`src/rtl/scan_seq_pkg.sv`:
```
// Shared types and constants for the scan select sequencer.
// Optional continuous-scan behaviour is selected with SCAN_SEQ_CONTINUOUS_EN.
package scan_seq_pkg;

    localparam int unsigned NUM_CH = 4;
    localparam int unsigned SEL_W  = 2;

    localparam logic [1:0] S_IDLE  = 2'd0;
    localparam logic [1:0] S_SETUP = 2'd1;
    localparam logic [1:0] S_ON    = 2'd2;
    localparam logic [1:0] S_BLANK = 2'd3;

    typedef enum logic [1:0] {
        IDLE  = S_IDLE,
        SETUP = S_SETUP,
        ON    = S_ON,
        BLANK = S_BLANK
    } state_t;

    function automatic logic [SEL_W-1:0] lowest_ch(input logic [NUM_CH-1:0] mask);
        logic found;
        lowest_ch = '0;
        found     = 1'b0;
        for (int unsigned i = 0; i < NUM_CH; i++) begin
            if (mask[i] && !found) begin
                lowest_ch = SEL_W'(i);
                found     = 1'b1;
            end
        end
    endfunction

endpackage

```
`src/rtl/scan_select_sequencer_next_ch.sv`:
```
// Combinational channel walker: next enabled channel above cur, first enabled
// channel, and whether cur is the highest enabled channel.
module scan_next_ch
    import scan_seq_pkg::*;
(
    input  logic [NUM_CH-1:0] mask,
    input  logic [SEL_W-1:0]  cur,
    output logic [SEL_W-1:0]  next_ch,
    output logic [SEL_W-1:0]  first_ch,
    output logic              is_last
);

    always_comb begin
        next_ch = cur;
        is_last = 1'b1;
        for (int unsigned i = 0; i < NUM_CH; i++) begin
            if (mask[i] && (SEL_W'(i) > cur) && is_last) begin
                next_ch = SEL_W'(i);
                is_last = 1'b0;
            end
        end
    end

    assign first_ch = lowest_ch(mask);

endmodule

```
`src/rtl/scan_select_sequencer.sv`:
```
// Break-before-make select/enable sequencer feeding a 2-to-4 enable decoder.
// Define SCAN_SEQ_CONTINUOUS_EN to rescan frames until stop or an empty mask.
module scan_select_sequencer
    import scan_seq_pkg::*;
#(
    parameter int unsigned DWELL_W = 8
) (
    input  logic               clk,
    input  logic               rst_n,
    input  logic               start,
    input  logic               stop,
    input  logic [NUM_CH-1:0]  ch_mask,
    input  logic [DWELL_W-1:0] dwell,
    output logic [SEL_W-1:0]   a,
    output logic               e,
    output logic               busy,
    output logic               ch_done,
    output logic               frame_done
);

    state_t              state;
    logic [NUM_CH-1:0]   mask_q;
    logic [DWELL_W-1:0]  dwell_q;
    logic [DWELL_W-1:0]  cnt;
    logic [DWELL_W-1:0]  dwell_eff;
    logic [NUM_CH-1:0]   walk_mask;
    logic [SEL_W-1:0]    next_ch;
    logic [SEL_W-1:0]    first_ch;
    logic                is_last;

    assign dwell_eff = (dwell == '0) ? DWELL_W'(1) : dwell;

    // In IDLE the walker looks at the live mask so a is loaded on the start edge.
    assign walk_mask = (state == IDLE) ? ch_mask : mask_q;

    scan_next_ch u_next_ch (
        .mask     (walk_mask),
        .cur      (a),
        .next_ch  (next_ch),
        .first_ch (first_ch),
        .is_last  (is_last)
    );

    // a only moves on entry to SETUP and e only toggles around ON, so they never share an edge.
    always_ff @(posedge clk or negedge rst_n) begin
        if (!rst_n) begin
            state   <= IDLE;
            a       <= '0;
            e       <= 1'b0;
            cnt     <= '0;
            mask_q  <= '0;
            dwell_q <= '0;
        end else if (stop) begin
            state <= IDLE;
            e     <= 1'b0;
        end else begin
            case (state)
                IDLE: begin
                    if (start && (ch_mask != '0)) begin
                        mask_q  <= ch_mask;
                        dwell_q <= dwell_eff;
                        a       <= first_ch;
                        state   <= SETUP;
                    end
                end
                SETUP: begin
                    e     <= 1'b1;
                    cnt   <= dwell_q - DWELL_W'(1);
                    state <= ON;
                end
                ON: begin
                    if (cnt == '0) begin
                        e     <= 1'b0;
                        state <= BLANK;
                    end else begin
                        cnt <= cnt - DWELL_W'(1);
                    end
                end
                BLANK: begin
                    if (is_last) begin
`ifdef SCAN_SEQ_CONTINUOUS_EN
                        if (ch_mask != '0) begin
                            mask_q  <= ch_mask;
                            dwell_q <= dwell_eff;
                            a       <= lowest_ch(ch_mask);
                            state   <= SETUP;
                        end else begin
                            state <= IDLE;
                        end
`else
                        state <= IDLE;
`endif
                    end else begin
                        a     <= next_ch;
                        state <= SETUP;
                    end
                end
                default: state <= IDLE;
            endcase
        end
    end

    assign busy       = (state != IDLE);
    assign ch_done    = (state == ON) && (cnt == '0) && !stop;
    assign frame_done = (state == BLANK) && is_last && !stop;

endmodule
```
`config.mk`:
```
export PLATFORM = asap7
export DESIGN_NAME = scan_select_sequencer
export DESIGN_NICKNAME = d
export VERILOG_FILES = /design/src/rtl/scan_seq_pkg.sv /design/src/rtl/scan_select_sequencer_next_ch.sv /design/src/rtl/scan_select_sequencer.sv
export SDC_FILE = /design/constraint.sdc
export NUM_CORES = 1
export LEC_CHECK = 0
export ABC_AREA = 1
export BUFFER_PORTS_ARGS = -buffer_cell BUFx3_ASAP7_75t_R
export CAP_MARGIN = 0
export CORE_MARGIN = 0.75
export CORE_UTILIZATION = 63
export CORNER = BC
export DETAILED_ROUTE_END_ITERATION = 12
export PLACE_DENSITY = 0.86
export SLEW_MARGIN = 5
export SYNTH_ARGS = -nofsm -noshare
export SYNTH_HDL_FRONTEND = slang
export SYNTH_SLANG_ARGS = --single-unit
export TNS_END_PERCENT = 10
```
`constraint.sdc`:
```
# times in ps, capacitances in fF
create_clock -name clk -period 480 [get_ports clk]
set_clock_uncertainty 20 [all_clocks]
set_input_delay 72 -clock clk [delete_from_list [all_inputs] [get_ports clk]]
set_output_delay 72 -clock clk [all_outputs]
set_load 3 [all_outputs]
```
==> results of run 1 <==
==> Yosys cell counts (all sizes together) <==
master	number	share of area, %
NOR2	40	15
DFFASRHQN	25	36
AO21	24	8.2
INV	21	4.1
NAND2	21	8.1
OAI21	13	5.8
NAND3	9	5.5
AND2	6	2.2
AOI21	5	2.2
BUF	5	2.7
OA21	4	1.6
AND3	3	1.0
XOR2	3	1.9
AND4	2	0.78
XNOR2	2	1.2
AO32	1	0.44
AOI221	1	0.78
AOI22	1	0.56
OA211	1	0.44
OAI22	1	0.56
OR2	1	0.33
OR3	1	0.33
OR4	1	0.39
TIEHI	1	0.17
==> final cells by class <==
type / instances / share of cell area (%)
multi-input cells: 140 / 49.7
flip-flops and latches: 25 / 31.5
repair buffers: 21 / 6.11
well taps: 46 / 4.46
tie cells: 25 / 3.64
inverters: 21 / 3.54
clock buffers: 4 / 0.970
==> worst reg2reg max path, delay by kind of cell (launching register included) <==
kind / cells / stage delay [ps]
AO/OA/AOI/OAI: 1 / 10
XOR/XNOR: 1 / 19
buffers and inverters: 1 / 38
flip-flops: 1 / 89
AND/OR/NAND/NOR: 5 / 99
==> where the power goes <==
part	total (mW)	switching, mW	leakage, nW	internal, mW
logic	0.377	0.209	11.9	0.169
clock network	0.0345	0.0233	0.174	0.0112
registers	0.190	0.0557	2.87	0.134
total	0.602	0.288	15.0	0.314
==> cell families (layout without fill, tap and decap cells) <==
logic type	count (synthesis)	in the layout	synth area share, %
xor gates and xnor gates	5	5	3.11
other	1	25	0.167
buffers and inverters	26	46	6.78
AOI/OAI and AO/OA	51	51	20.5
DFF	25	25	36.1
and+or+nand+nor	84	84	33.3
==> path summary, 6_finish.rpt <==
path	from	slack, ps	cells past startpoint	endpoint
setup / recovery	state[0]	126	8	frame_done
hold / removal	rst_n	14	1	cnt[0]
setup reg to reg	state[0]	193	8	cnt[6]
hold reg to reg	cnt[3]	24	1	cnt[3]
max in group asynchronous	rst_n	408	1	mask_q[1]
min in group clk	cnt[3]	24	1	cnt[3]
==> cells in the final DEF (no fill, tap or decap), types with 2 or more instances in the layout <==
cell	instances
INVx2	4
AOI21x1	5
NOR2x2	6
OAI21x1	13
AO21x1	21
NAND2x1	16
DFFASRHQNx1	25
NAND3x1	9
AND2x2	5
AO21x2	3
XOR2x2	2
AND3x1	3
INVx1	15
NOR2x1	34
BUFx3	21
BUFx2	4
XNOR2x2	2
TIEHIx1	25
NAND2x2	5
OA21x2	4
AND4x1	2
==> per-stage QoR <==
step	instance area (um^2)	instances	util (%)
3_3_place_gp	29.8	278	74.6
2_1_floorplan	27.3	216	-
3_5_place_dp	29.8	278	74.6
4_1_cts	30.0	282	75.3
5_1_grt	30.0	282	75.3
6_report	30.0	282	75.3
==> per-layer routing <==
metal / vias up / wire (um) / GRT usage, %
M7: - / 0 / 0
M6: 0 / 0 / 0
M5: 0 / 12 / 2.47
M4: 14 / 27 / 1.65
M3: 78 / 199 / 16.6
M2: 929 / 168 / 21.8
M1: 687 / - / -
==> registers in the layout (all words and copies together), names as in the netlist <==
name     count
cnt          8
a            2
state        2
dwell_q      8
e            1
mask_q       4
==> qor.yml, run 1 <==
design_power_total_uw: 602
synth_area_um2: 26.2
p_per_area_nw_per_um2: 20000
syn_inst: 192
numCtsBuffers: 3
drv_cap: 0
htreeDepth: 1
fin_setup_tns_ps: 0
critPathRequiredTime_ps: 388
syn_to_final_growth_pct: 14.5
grt_pass1_wl_um: 677
cts_sinks: 25
cts_root_buf: "BUFx2"
cts_buffer_depth: 2
hold_path.class: "in2async"
drtPass1Iterations: 2
core_um2: 39.9
yosysSeqAreaShare_pct: 36.1
path_buf_inv: 1
ys_ff_latch: 25
postRouteAntennaNets: 0
grt_pass1_vias: 1565
via_per_inst: 6.06
vias: 1708
dieArea_um2: 63.3
ys_types: 35
track_usage_pct: 8.67
post-cts-setup-buffer-count: 0
fmax_mhz: 2820
nets: 253
holdWs_ps: 14.4
layout_min_cycle_time_ps: 354
final-setup-viol-count: 0
synth.avg_cell_area_um2: 0.137
worstSetupEndpointType: "primary output"
cts_resized: 0
period_share_pct: 73.8
rsz0062_at_grt: "no"
dieHeight_um: 7.95
leakage_nw: 15.0
overflow: 0
crit_chain: "NAND2x2 > NOR2x2 > NOR2x2 > NOR2x1 > OAI21x1 > NAND3x1 > NOR2x1 > BUFx3"
critPathMaxStageDelay_ps: 89
multi_input_area_um2: 14.9
fp-row-count: 23
drv_slew: 0
clkLatencyLatePin_ps: 36
pre_cts_ws_ps: 170
regArea_um2: 9.48
outcome: "finished clean"
layout_setup_ws_ps: 126
start_util_pct: 65.8
grt_max_degree: 26
ios: 22
cts_tree: "done"
tightest_slew_ps: 110
ctsHoldBuffers: 0
n_antenna_cell: 0
dpl.hpwl_um: 329
drtIter0Drc: 32
fillCellCount: 226
slew_headroom_pct: 65.6
drive_gt1_share_pct: 25.8
die-width_um: 7.95
path_delay_family: "simple AND/OR/NAND/NOR gates"
crit_type: "reg2out"
io_buffers: 21
drc: 0
wl_um: 408
critPathArrivalTime_ps: 262
clk_pin_slew_ps: 31
place_congestion: 0.514
ir_drop_mv: 5.72
startpoint_type: "flip-flop"
crit_slowest_cell: "DFFASRHQNx1"
path_max_fanout: 12
wl_per_cell_um: 1.45
finalHoldViolations: 0
yosysWarnings: 1
Power figures use the tool's default switching activity.
==> run 2, diff against run 1 <==
--- a/config.mk
+++ b/config.mk
@@ -9,10 +9,10 @@
 export BUFFER_PORTS_ARGS = -buffer_cell BUFx3_ASAP7_75t_R
 export CAP_MARGIN = 0
 export CORE_MARGIN = 0.75
-export CORE_UTILIZATION = 63
+export CORE_UTILIZATION = 59
 export CORNER = BC
 export DETAILED_ROUTE_END_ITERATION = 12
-export PLACE_DENSITY = 0.86
+export PLACE_DENSITY = 0.82
 export SLEW_MARGIN = 5
 export SYNTH_ARGS = -nofsm -noshare
 export SYNTH_HDL_FRONTEND = slang
==> constraint.sdc (replaced) <==
# times in ps, capacitances in fF
create_clock -name clk -period 337 [get_ports clk]
set_clock_uncertainty 20 [all_clocks]
set_input_delay 50.55 -clock clk [delete_from_list [all_inputs] [get_ports clk]]
set_output_delay 50.55 -clock clk [all_outputs]
set_load 3 [all_outputs]
==> run 2 against run 1 <==
Against the previous run:
- flip-flop and latch count unchanged
- global-route usage down 0.87 points
- largest cell class unchanged
- largest power group unchanged
- wire length down 5.1%
- power up 43%
- first-iteration DRC count up 13%
==> qor.yml, run 2 (synthesized netlist as in run 1, its figures left out) <==
leakage_nw: 15.2
vias: 1687
core_um2: 43.0
layout_min_cycle_time_ps: 287
design_power_total_uw: 857
track_usage_pct: 7.80
grt_use_m3_pct: 15.0
n_antenna_cell: 0
drv_cap: 0
start_util_pct: 61.0
top_regs: "cnt x8, dwell_q x8, mask_q x4"
cts_resized: 0
place_congestion: 0.503
finalHoldViolations: 0
pwr-share-seq_pct: 29.3
clkLatencyLatePin_ps: 36
dieHeight_um: 8.17
ir_drop_mv: 5.02
clkPwrFrac_pct: 5.7
die-width_um: 8.17
dieArea_um2: 66.7
cts_buffer_depth: 2
syn_to_final_growth_pct: 15.7
switching_share_pct: 47.5
drive_gt1_share_pct: 26.8
drtPass1Iterations: 3
grt_pass1_vias: 1605
outcome: "finished clean"
holdWs_ps: 2.86
fmax_mhz: 3480
cts_tree: "done"
period_share_pct: 85.2
fin_setup_tns_ps: 0
wl_per_cell_um: 1.35
busiest_layer: "M2"
dpl.cell_count: 282
crit_type: "reg2out"
final-setup-viol-count: 0
power.switching_uw: 407
gr-usage-m2_pct: 19.8
cts_root_buf: "BUFx2"
drv_slew: 0
rsz0062_at_grt: "no"
worstSetupEndpointType: "primary output"
grt_use_m4_pct: 1.49
final_cell_mix: "NOR2x1 (34), DFFASRHQNx1 (25), TIEHIx1 (25), BUFx3 (23), AO21x1 (21)"
drc: 0
htreeDepth: 1
p_int_uw: 450
fp-row-count: 24
fin_cells: 287
io_buffers: 21
rrSetupSlack_ps: 78
cts_sinks: 25
p_per_area_nw_per_um2: 28200
postRouteAntennaNets: 0
via_per_inst: 5.88
dpl.hpwl_um: 318
nets: 256
tightest_slew_ps: 64.6
clk_pin_slew_ps: 30
post-cts-setup-buffer-count: 0
critPathArrivalTime_ps: 217
hold_path.class: "in2reg"
ios: 22
grt_max_degree: 26
grt_pass1_wl_um: 698
final_common_cell: "NOR2x1"
drtIter0Drc: 36
wl_um: 387
numCtsBuffers: 3
slew_headroom_pct: 79.8
overflow: 0
startpoint_type: "flip-flop"
combPwrFrac_pct: 65.1
path_max_fanout: 4
critPathRequiredTime_ps: 266
-- run 2: changes by cell type in the layout (fill, tap and decap cells not counted) --
cell,before,now
BUFx3,21,23
BUFx2,4,5
-- run 2: timing repair --
action / 4_1_cts / 5_1_grt
setup endpoints to repair: 0 / 0
endpoints found under the hold margin: 25 / 0
hold buffers: 1 / 0
-- run 2: final cells by class --
| type | instances | area, um^2 |
|---|---|---|
| multi-input combinational | 140 | 14.9 |
| tap | 48 | 1.40 |
| tie | 25 | 1.09 |
| timing repair buffer | 24 | 2.08 |
| sequential | 25 | 9.48 |
| fill | 258 | 12.7 |
| clock buffer | 4 | 0.292 |
| inverter | 21 | 1.06 |
-- run 2: final timing paths --
check,cells past startpoint,end,from
setup / recovery,8,frame_done,state[1]
hold / removal,2,dwell_q[3],dwell[3]
setup reg to reg,9,cnt[6],state[0]
hold reg to reg,1,cnt[3],cnt[3]
max in group asynchronous,2,state[0],rst_n
min in group asynchronous,2,cnt[7],rst_n
-- run 2: power groups by stage --
| stage | registers [mW] | clock network (mW) | logic [mW] |
|---|---|---|---|
| after floorplan | 0.248 | 0 | 0.520 |
| after global placement | 0.255 | 0 | 0.554 |
| after detailed placement | 0.255 | 0 | 0.558 |
| after CTS | 0.251 | 0.0501 | 0.560 |
| after global routing | 0.256 | 0.0529 | 0.587 |
| final | 0.251 | 0.0485 | 0.558 |
-- run 2: metal layers --
| metal | up-vias | wire length (um) | part of all wire [%] |
|---|---|---|---|
| M3 | 73 | 182 | 47 |
| M6 | 0 | 0 | 0 |
| M4 | 9 | 26 | 6.7 |
| M5 | 0 | 8 | 2.1 |
| M1 | 694 | - | - |
| M2 | 911 | 169 | 44 |
| M7 | - | 0 | 0 |
-- run 2: stage by stage --
stage               instance area (um^2)  setup slack (ps)  utilization (%)
finish                              30.4              49.8             70.5
floorplan                           27.3              85.1                -
CTS                                 30.4              48.6             70.5
detailed placement                  30.0              83.5             69.7
global route                        30.4              40.4             70.5
global placement                    30.0              88.0             69.7
-- run 2: worst max-delay path: stages (launching register included) --
cell and delay, ps:
DFFASRHQNx1 58, AND2x4 25, NOR2x1 14, NOR2x2 13, NOR2x1 14, OAI21x1 10
NAND3x1 20, NOR2x1 10, BUFx3 16
==> run 3, diff against run 2 <==
--- a/config.mk
+++ b/config.mk
@@ -7,11 +7,13 @@
 export LEC_CHECK = 0
 export ABC_AREA = 1
 export BUFFER_PORTS_ARGS = -buffer_cell BUFx3_ASAP7_75t_R
-export CAP_MARGIN = 0
+export CAP_MARGIN = 20
+export CORE_ASPECT_RATIO = 1.75
 export CORE_MARGIN = 0.75
 export CORE_UTILIZATION = 59
 export CORNER = BC
 export DETAILED_ROUTE_END_ITERATION = 12
+export GPL_TIMING_DRIVEN = 0
 export PLACE_DENSITY = 0.82
 export SLEW_MARGIN = 5
 export SYNTH_ARGS = -nofsm -noshare
==> run 3 against run 2 <==
Against the previous run:
- clock power rose by 4%
- global-route usage is 0.75 points higher
- hold slack improved by 0.34 ps
- core utilization rose by 3.3 points
- non-clock buffer count rose by 12
- critical path depth is 1 higher
- sequential power about the same
- maximum frequency down 9.0%
==> qor.yml, run 3 (synthesized netlist as in run 1, its figures left out) <==
n_antenna_cell: 0
postRouteAntennaNets: 0
pre_cts_ws_ps: 69.2
route.m3.wl_um: 278
dpl.hpwl_um: 361
nets: 268
vias: 1755
io_buffers: 21
ir_drop_mv: 9.94
layout_setup_ws_ps: 21.5
clkLatencyLatePin_ps: 38
wl_per_cell_um: 1.43
cts_tree: "done"
outcome: "finished clean"
fp-row-count: 32
layout_min_cycle_time_ps: 316
dieHeight_um: 10.3
hold_path.class: "in2async"
crit_type: "reg2out"
routed.top_layer: "M5"
dieArea_um2: 67.5
die-width_um: 6.54
top_regs: "cnt x8, dwell_q x8, mask_q x4"
critPathRequiredTime_ps: 266
drc: 0
cts_buffer_depth: 2
rrSetupSlack_ps: 98
fmax_mhz: 3170
track_usage_pct: 8.55
cts_sinks: 25
startpoint_type: "flip-flop"
p_per_area_nw_per_um2: 27700
cts_root_buf: "BUFx2"
final_common_cell: "NOR2x1"
numCtsBuffers: 3
syn_to_final_growth_pct: 22.1
critPathLaunch: "state[0]"
place_congestion: 0.541
ios: 22
rsz0062_at_grt: "no"
drtIter0Drc: 35
m4_length_um: 20
htreeDepth: 1
drtPass1Iterations: 2
final_cell_mix: "NOR2x1 (34), DFFASRHQNx1 (25), TIEHIx1 (25), BUFx3 (22), AO21x1 (21)"
clk_pin_slew_ps: 32
worstSetupEndpointType: "primary output"
core_um2: 43.4
drive_gt1_share_pct: 30.3
wl_um: 450
grt_pass1_wl_um: 735
drv_slew: 0
critPathArrivalTime_ps: 245
grt_max_degree: 26
tightest_slew_ps: 57.3
finish.utilization_pct: 73.8
via_per_inst: 5.57
path_max_fanout: 10
design_power_total_uw: 887
wl_m2_um: 137
slew_headroom_pct: 82.1
final-setup-viol-count: 0
r2r_start: "state[0]"
holdWs_ps: 3.20
start_util_pct: 60.5
overflow: 0
finalHoldViolations: 0
drv_cap: 0
grt_pass1_vias: 1745
fin_setup_tns_ps: 0
leakage_nw: 16.4
fillCellCount: 251
period_share_pct: 93.6
[run 3: cell count changes in the layout (fill, tap and decap cells not counted)]
| cell | previous run | this run |
|---|---|---|
| BUFx3 | 23 | 22 |
| BUFx6f | 0 | 2 |
| INVx4 | 0 | 1 |
| BUFx12f | 0 | 1 |
| BUFx2 | 5 | 14 |
[run 3: path summary, 6_finish.rpt]
kind	end	cells past startpoint
worst max-delay path	frame_done	9
worst min-delay path	state[0]	2
worst max register to register	cnt[6]	8
min in group clk	dwell_q[0]	4
max in group asynchronous	dwell_q[0]	2
worst min register to register	cnt[3]	1
[run 3: where the power goes]
part	total [mW]	switching, mW	internal [mW]
Combinational	0.585	0.324	0.261
Clock	0.0502	0.0359	0.0143
Sequential	0.252	0.0613	0.191
[run 3: stage by stage]
| stage | instances | cell area [um^2] |
|---|---|---|
| 4_1_cts | 306 | 31.4 |
| 3_3_place_gp | 301 | 31.0 |
| 3_5_place_dp | 301 | 31.0 |
| 6_report | 315 | 32.0 |
| 2_1_floorplan | 216 | 27.3 |
| 5_1_grt | 315 | 32.0 |
[run 3: area by class of cell]
| cell class | instances | area [um^2] | share of cell area, % |
|---|---|---|---|
| Clock buffer | 3 | 0.219 | 0.683 |
| Timing Repair Buffer | 31 | 2.57 | 8.01 |
| Sequential cell | 25 | 9.48 | 29.6 |
| Buffer | 5 | 0.714 | 2.23 |
| Tap cell | 64 | 1.87 | 5.83 |
| Multi-Input combinational cell | 140 | 14.9 | 46.7 |
| Inverter | 21 | 1.06 | 3.32 |
| Clock inverter | 1 | 0.0875 | 0.273 |
| Tie cell | 25 | 1.09 | 3.41 |
[run 3: worst max-delay path: stages, from the launching register on]
cell and delay [ps]:
DFFASRHQNx1 60, BUFx6f 25, AND2x4 19, NOR2x1 14, NOR2x2 13, NOR2x1 14
OAI21x1 10, NAND3x1 19, NOR2x1 11, BUFx3 16
[run 3: timing repair]
item,in CTS,in global routing
hold buffers,1,9
resized for setup,0,0
setup buffers,0,0
hold endpoints to repair,25,9
[run 3: per-layer routing]
layer,global-route usage (%),vias up
M7,0,-
M6,0,0
M5,2.59,0
M4,1.66,18
M3,20.8,58
M2,15.5,963
M1,-,716
